==> src/rtl/handshake_rr_arbiter.sv <==
`default_nettype none
// ============================================================================
// Module      : handshake_rr_arbiter
// Description : Round-robin arbiter merging N valid/ready requesters into one
//               registered output channel tagged with the source index.
//               Optional burst grants enabled by defining HS_ARB_BURST_EN.
// Revision    : 1.0 - initial release
// ============================================================================
module handshake_rr_arbiter #(
    parameter int N     = 4,
    parameter int DW    = 8,
    parameter int BURST = 4
) (
    input  logic                 clk,
    input  logic                 rst,
    input  logic [N-1:0]         valid_pre_i,
    input  logic [N*DW-1:0]      data_pre_i,
    output logic [N-1:0]         ready_pre_o,
    output logic                 valid_post_o,
    output logic [DW-1:0]        data_post_o,
    output logic [$clog2(N)-1:0] grant_id_o,
    input  logic                 ready_post_i
);

    localparam int IW = $clog2(N);

    if (N < 2 || N > 16 || BURST < 1) begin : g_param_check
        $error("handshake_rr_arbiter: N must be 2..16 and BURST >= 1");
    end

    logic [IW-1:0] ptr_q, ptr_d;
    logic          valid_q;
    logic [DW-1:0] data_q;
    logic [IW-1:0] gid_q;

    logic          free;
    logic          any_valid;
    logic          rr_found;
    logic [IW-1:0] rr_idx;
    logic [IW-1:0] scan_idx;
    logic [IW-1:0] winner;
    logic [IW-1:0] winner_inc;
    int            scan_sum;

    assign free       = !valid_q || ready_post_i;
    assign any_valid  = |valid_pre_i;
    assign winner_inc = (winner == IW'(N - 1)) ? '0 : winner + 1'b1;

    // First valid requester at or after ptr, wrapping modulo N.
    always_comb begin
        rr_found = 1'b0;
        rr_idx   = '0;
        scan_sum = 0;
        scan_idx = '0;
        for (int k = 0; k < N; k++) begin
            scan_sum = int'(ptr_q) + k;
            if (scan_sum >= N) begin
                scan_sum = scan_sum - N;
            end
            scan_idx = IW'(scan_sum);
            if (!rr_found && valid_pre_i[scan_idx]) begin
                rr_found = 1'b1;
                rr_idx   = scan_idx;
            end
        end
    end

`ifdef HS_ARB_BURST_EN
    localparam int            BW        = $clog2(BURST + 1);
    localparam logic [BW-1:0] BURST_MAX = BW'(BURST);

    logic [BW-1:0] burst_q, burst_d;
    logic          keep;

    // A zero count means no owner yet, so the first grant after reset is plain round-robin.
    assign keep    = (burst_q != '0) && (burst_q < BURST_MAX) && valid_pre_i[gid_q];
    assign winner  = keep ? gid_q : rr_idx;
    assign burst_d = keep ? burst_q + 1'b1 : BW'(1);
    assign ptr_d   = keep ? ptr_q : winner_inc;

    always_ff @(posedge clk) begin
        if (rst) begin
            burst_q <= '0;
        end else if (free && any_valid) begin
            burst_q <= burst_d;
        end
    end
`else
    assign winner = rr_idx;
    assign ptr_d  = winner_inc;
`endif

    always_comb begin
        ready_pre_o = '0;
        if (!rst && free && any_valid) begin
            ready_pre_o[winner] = 1'b1;
        end
    end

    always_ff @(posedge clk) begin
        if (rst) begin
            valid_q <= 1'b0;
            data_q  <= '0;
            gid_q   <= '0;
            ptr_q   <= '0;
        end else if (free) begin
            if (any_valid) begin
                valid_q <= 1'b1;
                data_q  <= data_pre_i[winner*DW +: DW];
                gid_q   <= winner;
                ptr_q   <= ptr_d;
            end else begin
                valid_q <= 1'b0;
            end
        end
    end

    assign valid_post_o = valid_q;
    assign data_post_o  = data_q;
    assign grant_id_o   = gid_q;

endmodule
`default_nettype wire

==> config.mk <==
export PLATFORM = asap7
export DESIGN_NAME = handshake_rr_arbiter
export DESIGN_NICKNAME = d
export VERILOG_FILES = /design/src/rtl/handshake_rr_arbiter.sv
export SDC_FILE = /design/constraint.sdc
export NUM_CORES = 1
export LEC_CHECK = 0
export BUFFER_PORTS_ARGS = -buffer_cell BUFx2_ASAP7_75t_R
export CAP_MARGIN = 5
export CELL_PAD_IN_SITES_DETAIL_PLACEMENT = 1
export CELL_PAD_IN_SITES_GLOBAL_PLACEMENT = 2
export CORE_MARGIN = 0.75
export CORE_UTILIZATION = 28
export CORNER = BC
export CTS_CLUSTER_DIAMETER = 30
export DETAILED_ROUTE_END_ITERATION = 10
export PLACE_DENSITY_LB_ADDON = 0.1
export SYNTH_ARGS = -nofsm -noshare
export SYNTH_HDL_FRONTEND = slang
export SYNTH_SLANG_ARGS = --single-unit
==> constraint.sdc <==
# times in ps, capacitances in fF
create_clock -name clk -period 500 [get_ports clk]
set_input_delay 0 -clock clk [delete_from_list [all_inputs] [get_ports clk]]
set_output_delay 0 -clock clk [all_outputs]
set_load 2 [all_outputs]
==> results.cfg, run 1 <==
[status]
status = finished, final reports clean

[clocking]
htreeDepth = 1
cts_root_buf = BUFx2
clk_path_buf_depth = 2
clk_pin_slew_ps = 23
cts_resized = 0
cts_tree = done
cts_buffers = 3
cts.sinks = 13
cts_setup_buffers = 0
insertion_delay_ps = 33

[floorplanning]
core_area_um2 = 43.74
start_util = 0.2963
dieArea_um2 = 68.94
rows = 24
fp.dieW_um = 8.303
die_y_um = 8.303
ios = 54

[setup_path]
r2r-start = ptr_q[1]
required_ps = 531
reg2regPathDepth = 8
crit_type = flop to flop
crit_arrival_ps = 255
timing.rr.end = data_post_o[5]
critPathMaxFanout = 13
crit_start = ptr_q[1]
crit_end = data_post_o[5]
start_kind = flop
endpoint_kind = flop
worst-r2r-setup-slack_ps = 276

[worst_hold_path]
hold_class = input pin to flop

[yosys]
ys_types = 24
postSynth.asyncResetShare = 0
synth-main-ff-cell = DFFHQNx1
ys_seq_area_frac = 0.2925
netlist_area_um2 = 12.96
synth_comb_area_leader = compound AO/OA/AOI/OAI gates
syn_avg_cell_area_um2 = 0.1168
synth-xor-area-share = 0
synth_fa_ha_area_frac = 0
synth-seq-cells = 13
syn_nets = 150
syn_inst = 111
ys_warn_count = 1
synth_compound_area_frac = 0.3510
synthSimpleGateAreaFrac = 0.2497

[placement]
dpl.hpwl_um = 289.1
finalWeightedCongestion = 0.5142
io_buffers = 53
placed_cells = 206

[route]
ant_nets = 0
via_per_inst = 5.600
drt-total-wl_um = 366
dr.pass1.iters = 3
wl_per_cell_um = 1.557
drtIter0Drc = 22
drc = 0
vias = 1316

[cells_and_area]
final_cells = 235
diodes = 0
fill_cells = 333
layout.area.seq_um2 = 3.791
synthToLayoutAreaGrowth_pct = 53.88
multi_input_area_um2 = 7.786
fin_nets = 227
drive_above_1_share = 0.5882

[sta]
skew_ps = 3.140
hold_viol_final = 0
setup_viol = 0
fin_crit_ps = 223.8
fin_crit_sh = 0.4476
worst_pin_slew_ps = 71.99
fmax_mhz = 4469
finalSetupTns_ps = 0
final-max-slew-violation-count = 0
rsz0062_at_grt = no
slew_headroom = 0.7750

[grt]
grt.m3_usage = 0.1418
grt_max_degree = 15
grt_pass1_wl_um = 592
track_usage = 0.06849
grt_pass1_vias = 1431
busiest_layer = M3
grt-ovfl-total = 0
m2_usage = 0.1330
grt_use_m4 = 0.02074

[power]
power_density_nw_per_um2 = 7652
peakVddDrop_mv = 1.075
p_leak_uw = 0.01142
p_total_uw = 152.6

[run]
drv_cap = 0
[per-stage QoR]
step	area, µm²	util	worst slack [ps]	hold slack, ps
2_1_floorplan	12.96	-	316.6	-3.679
3_3_place_gp	17.67	0.4040	300.3	12.37
3_5_place_dp	17.67	0.4040	297.1	12.68
4_1_cts	19.95	0.4560	277.8	8.104
5_1_grt	19.95	0.4560	268.1	6.767
6_report	19.95	0.4560	276.2	7.753
[worst min path at each step]
stage	slack [ps]	to	start	cells after the start
after floorplan	-4	grant_id_o[0]	rst	1
after global placement	12	grant_id_o[0]	rst	2
after detailed placement	13	grant_id_o[0]	rst	2
after CTS	8	valid_post_o	valid_pre_i[0]	3
after global routing	7	valid_post_o	valid_pre_i[0]	3
final	8	valid_post_o	valid_pre_i[0]	3
[cell usage after synthesis, types with 2 or more instances]
| master | number | area share |
|---|---|---|
| OAI22x1 | 2 | 0.022 |
| AND3x1 | 13 | 0.088 |
| AO21x1 | 12 | 0.081 |
| AO221x1 | 6 | 0.067 |
| AO22x1 | 5 | 0.051 |
| NAND2x1 | 3 | 0.020 |
| BUFx3 | 3 | 0.020 |
| OA21x2 | 3 | 0.024 |
| OA211x2 | 5 | 0.045 |
| BUFx2 | 2 | 0.011 |
| INVx1 | 16 | 0.054 |
| AND2x2 | 13 | 0.088 |
| AO221x2 | 2 | 0.025 |
| DFFHQNx1 | 13 | 0.29 |
| NOR2x1 | 4 | 0.027 |
[worst max-delay path, stage by stage (launching register included)]
cell and delay, ps:
DFFHQNx1 44, INVx2 11, OA211x2 31, OAI22x1 35
NOR2x1 26, AO22x1 26, BUFx2 13, AO221x1 19
BUFx2 14
[cells in the final DEF (no fill, tap or decap), types with 2 or more instances in the layout]
master    count
DFFHQNx1     13
OAI22x1       2
AND2x2       13
AND3x1       13
NOR2x1        4
AO221x2       2
BUFx2        81
OA21x2        3
AO21x1       12
AO22x1        5
AO221x1       6
NAND2x1       3
OA211x2       5
INVx1        16
[power breakdown]
| group | switching (µW) | total, µW | internal [µW] |
|---|---|---|---|
| clock | 15.5 | 37.0 | 21.5 |
| combinational | 30.0 | 65.7 | 35.7 |
| sequential | 2.42 | 49.9 | 47.5 |
| total | 47.9 | 153 | 105 |
[logic make-up (layout without fill, tap and decap cells)]
family	after synthesis	after routing
DFF	13	13
AOI/OAI and AO/OA	38	38
and+or+nand+nor	36	36
buffers and inverters	24	100
[per-layer routing]
metal | share of wire | wire (µm) | vias to the layer above
M6 | 0 | 0 | 0
M2 | 0.39 | 144 | 667
M5 | 0.077 | 28 | 0
M4 | 0.066 | 24 | 31
M7 | 0 | 0 | -
M1 | - | - | 545
M3 | 0.46 | 168 | 73
[flip-flops by register name (all words and copies together), names as in the netlist]
name	flops
valid_post_o	1
ptr_q	2
grant_id_o	2
data_post_o	8
[layout make-up]
type / count / area share
Multi-Input combinational cell: 74 / 0.3904
Timing Repair Buffer: 78 / 0.2851
Sequential cell: 13 / 0.1901
Inverter: 18 / 0.04167
Tap cell: 48 / 0.07018
Clock buffer: 4 / 0.02266
[timing repair]
item | CTS | global route
hold buffers | 25 | 0
setup endpoints to repair | 0 | 0
hold endpoints to repair | 10 | 0
(Power assumes the default switching activity.)
==> inputs of run 2 (changes only) <==
--- a/config.mk
+++ b/config.mk
@@ -10,7 +10,7 @@
 export CELL_PAD_IN_SITES_DETAIL_PLACEMENT = 1
 export CELL_PAD_IN_SITES_GLOBAL_PLACEMENT = 2
 export CORE_MARGIN = 0.75
-export CORE_UTILIZATION = 28
+export CORE_UTILIZATION = 26
 export CORNER = BC
 export CTS_CLUSTER_DIAMETER = 30
 export DETAILED_ROUTE_END_ITERATION = 10
==> constraint.sdc (replaced) <==
# times in ps, capacitances in fF
create_clock -name clk -period 210 [get_ports clk]
set_input_delay 0 -clock clk [delete_from_list [all_inputs] [get_ports clk]]
set_output_delay 0 -clock clk [all_outputs]
set_load 2 [all_outputs]
==> results.cfg, run 2 (same netlist as run 1, synthesis figures left out) <==
[floorplanning]
ios = 54
core_area_um2 = 47.39
dieArea_um2 = 73.27
fp.dieW_um = 8.560
start_util = 0.2735
rows = 25
die_y_um = 8.560

[setup_path]
critPathMostFrequentCell = BUFx2
required_ps = 234
crit_arrival_ps = 226
endpoint_kind = flop
cp_slowest_cell = DFFHQNx1
crit_type = flop to flop
critPathMaxFanout = 7
start_kind = flop
path_cells = INVx2, OA211x2, OA22x2, NOR2x2, AO22x1, BUFx2, AO221x1, BUFx2
slowest_delay_ps = 43
reg2regPathDepth = 8

[sta]
final-max-slew-violation-count = 0
worst_pin_slew_ps = 66.62
slew_headroom = 0.7918
fin_crit_sh = 0.9631
skew_ps = 2.203
fin_crit_ps = 202.2
fin_ws_ps = 7.758
fmax_mhz = 4945
finalSetupTns_ps = 0
hold_viol_final = 0
setup_viol = 0

[placement]
dpl.hpwl_um = 298
finalWeightedCongestion = 0.5213
post_dp_cell_area_um2 = 18.08
io_buffers = 53
place_ws_ps = 16.30

[power]
p_sw_uw = 112.8
netSwitchingFraction = 0.3256
p_total_uw = 346.5
power_density_nw_per_um2 = 16940
peakVddDrop_mv = 2.325
power_frac_comb = 0.488
clock_power_share = 0.169
p_leak_uw = 0.01182
seqPwrFrac = 0.343
internal-power_uw = 233.7

[cells_and_area]
final_common_cell = BUFx2
drive_above_1_share = 0.6010
final_cell_area_um2 = 20.46
synthToLayoutAreaGrowth_pct = 57.81
fin_nets = 233
final_cell_mix = BUFx2 (80), INVx1 (16), AND2x2 (13), AND3x1 (13), DFFHQNx1 (13)
finalCoreUtilization = 0.4317
multi_input_area_um2 = 7.786
layout.area.seq_um2 = 3.791
diodes = 0
largest_reg_flops = 8
fill_cells = 350

[route]
vias = 1327
wl_per_cell_um = 1.568
dr.pass1.iters = 3
drc = 0
via_per_inst = 5.461
ant_nets = 0
drt-total-wl_um = 381
drtIter0Drc = 30

[clocking]
clk_pin_slew_ps = 19
cts_buffers = 3
clk_path_buf_depth = 2
cts_resized = 0
cts_root_buf = BUFx2
cts.sinks = 13
insertion_delay_ps = 31
htreeDepth = 1
cts_tree = done

[worst_hold_path]
min_path_cells = 4
hold_class = input pin to flop

[status]
status = finished, final reports clean

[grt]
grt-ovfl-total = 0
grt_max_degree = 15
grt_pass1_vias = 1376
track_usage = 0.06565
grt_pass1_wl_um = 620

[run]
drv_cap = 0
-- run 2: path summary, 6_finish.rpt --
path / start / end / slack [ps]
worst min-delay path: ready_post_i / valid_post_o / 1
worst max-delay path: ptr_q[1] / data_post_o[5] / 8
worst min register to register: grant_id_o[1] / grant_id_o[1] / 53
worst max register to register: ptr_q[1] / data_post_o[5] / 8
-- run 2: worst max-delay path, delay by kind of cell, from the launching register on --
family	cells	cell delay, ps
buf+inv	3	37
compound gates	4	97
flops	1	43
simple gates	1	15
-- run 2: final cells by class --
| class | count | area share |
|---|---|---|
| repair buffers | 84 | 0.3079 |
| well taps | 50 | 0.07128 |
| inverters | 18 | 0.04063 |
| multi-input cells | 74 | 0.3806 |
| flip-flops and latches | 13 | 0.1853 |
| clock buffers | 4 | 0.01426 |
-- run 2: layer usage --
| metal | GRT usage | wire length (µm) |
|---|---|---|
| M2 | 0.1329 | 151 |
| M3 | 0.1331 | 184 |
| M4 | 0.01372 | 19 |
| M5 | 0.03859 | 26 |
| M6 | 0 | 0 |
| M7 | 0 | 0 |
-- run 2: metrics by stage --
step | cells | hold slack (ps)
global placement | 212 | 12.43
finish | 243 | 1.081
detailed placement | 212 | 12.28
global route | 243 | 0.7814
floorplan | 111 | -3.679
CTS | 239 | 0.8279
-- run 2: power groups by stage --
stage	Combinational (µW)	Sequential, µW	Clock [µW]
after floorplan	104	122	0
after global placement	144	122	0
after detailed placement	145	122	0
after CTS	162	119	59.2
after global routing	179	119	63.1
final	169	119	58.5
-- run 2: repair_timing --
action | 4_1_cts | 5_1_grt
hold buffers | 23 | 0
hold endpoints to repair | 10 | 0
setup buffers | 0 | 4
endpoints found under the setup margin | 0 | 6
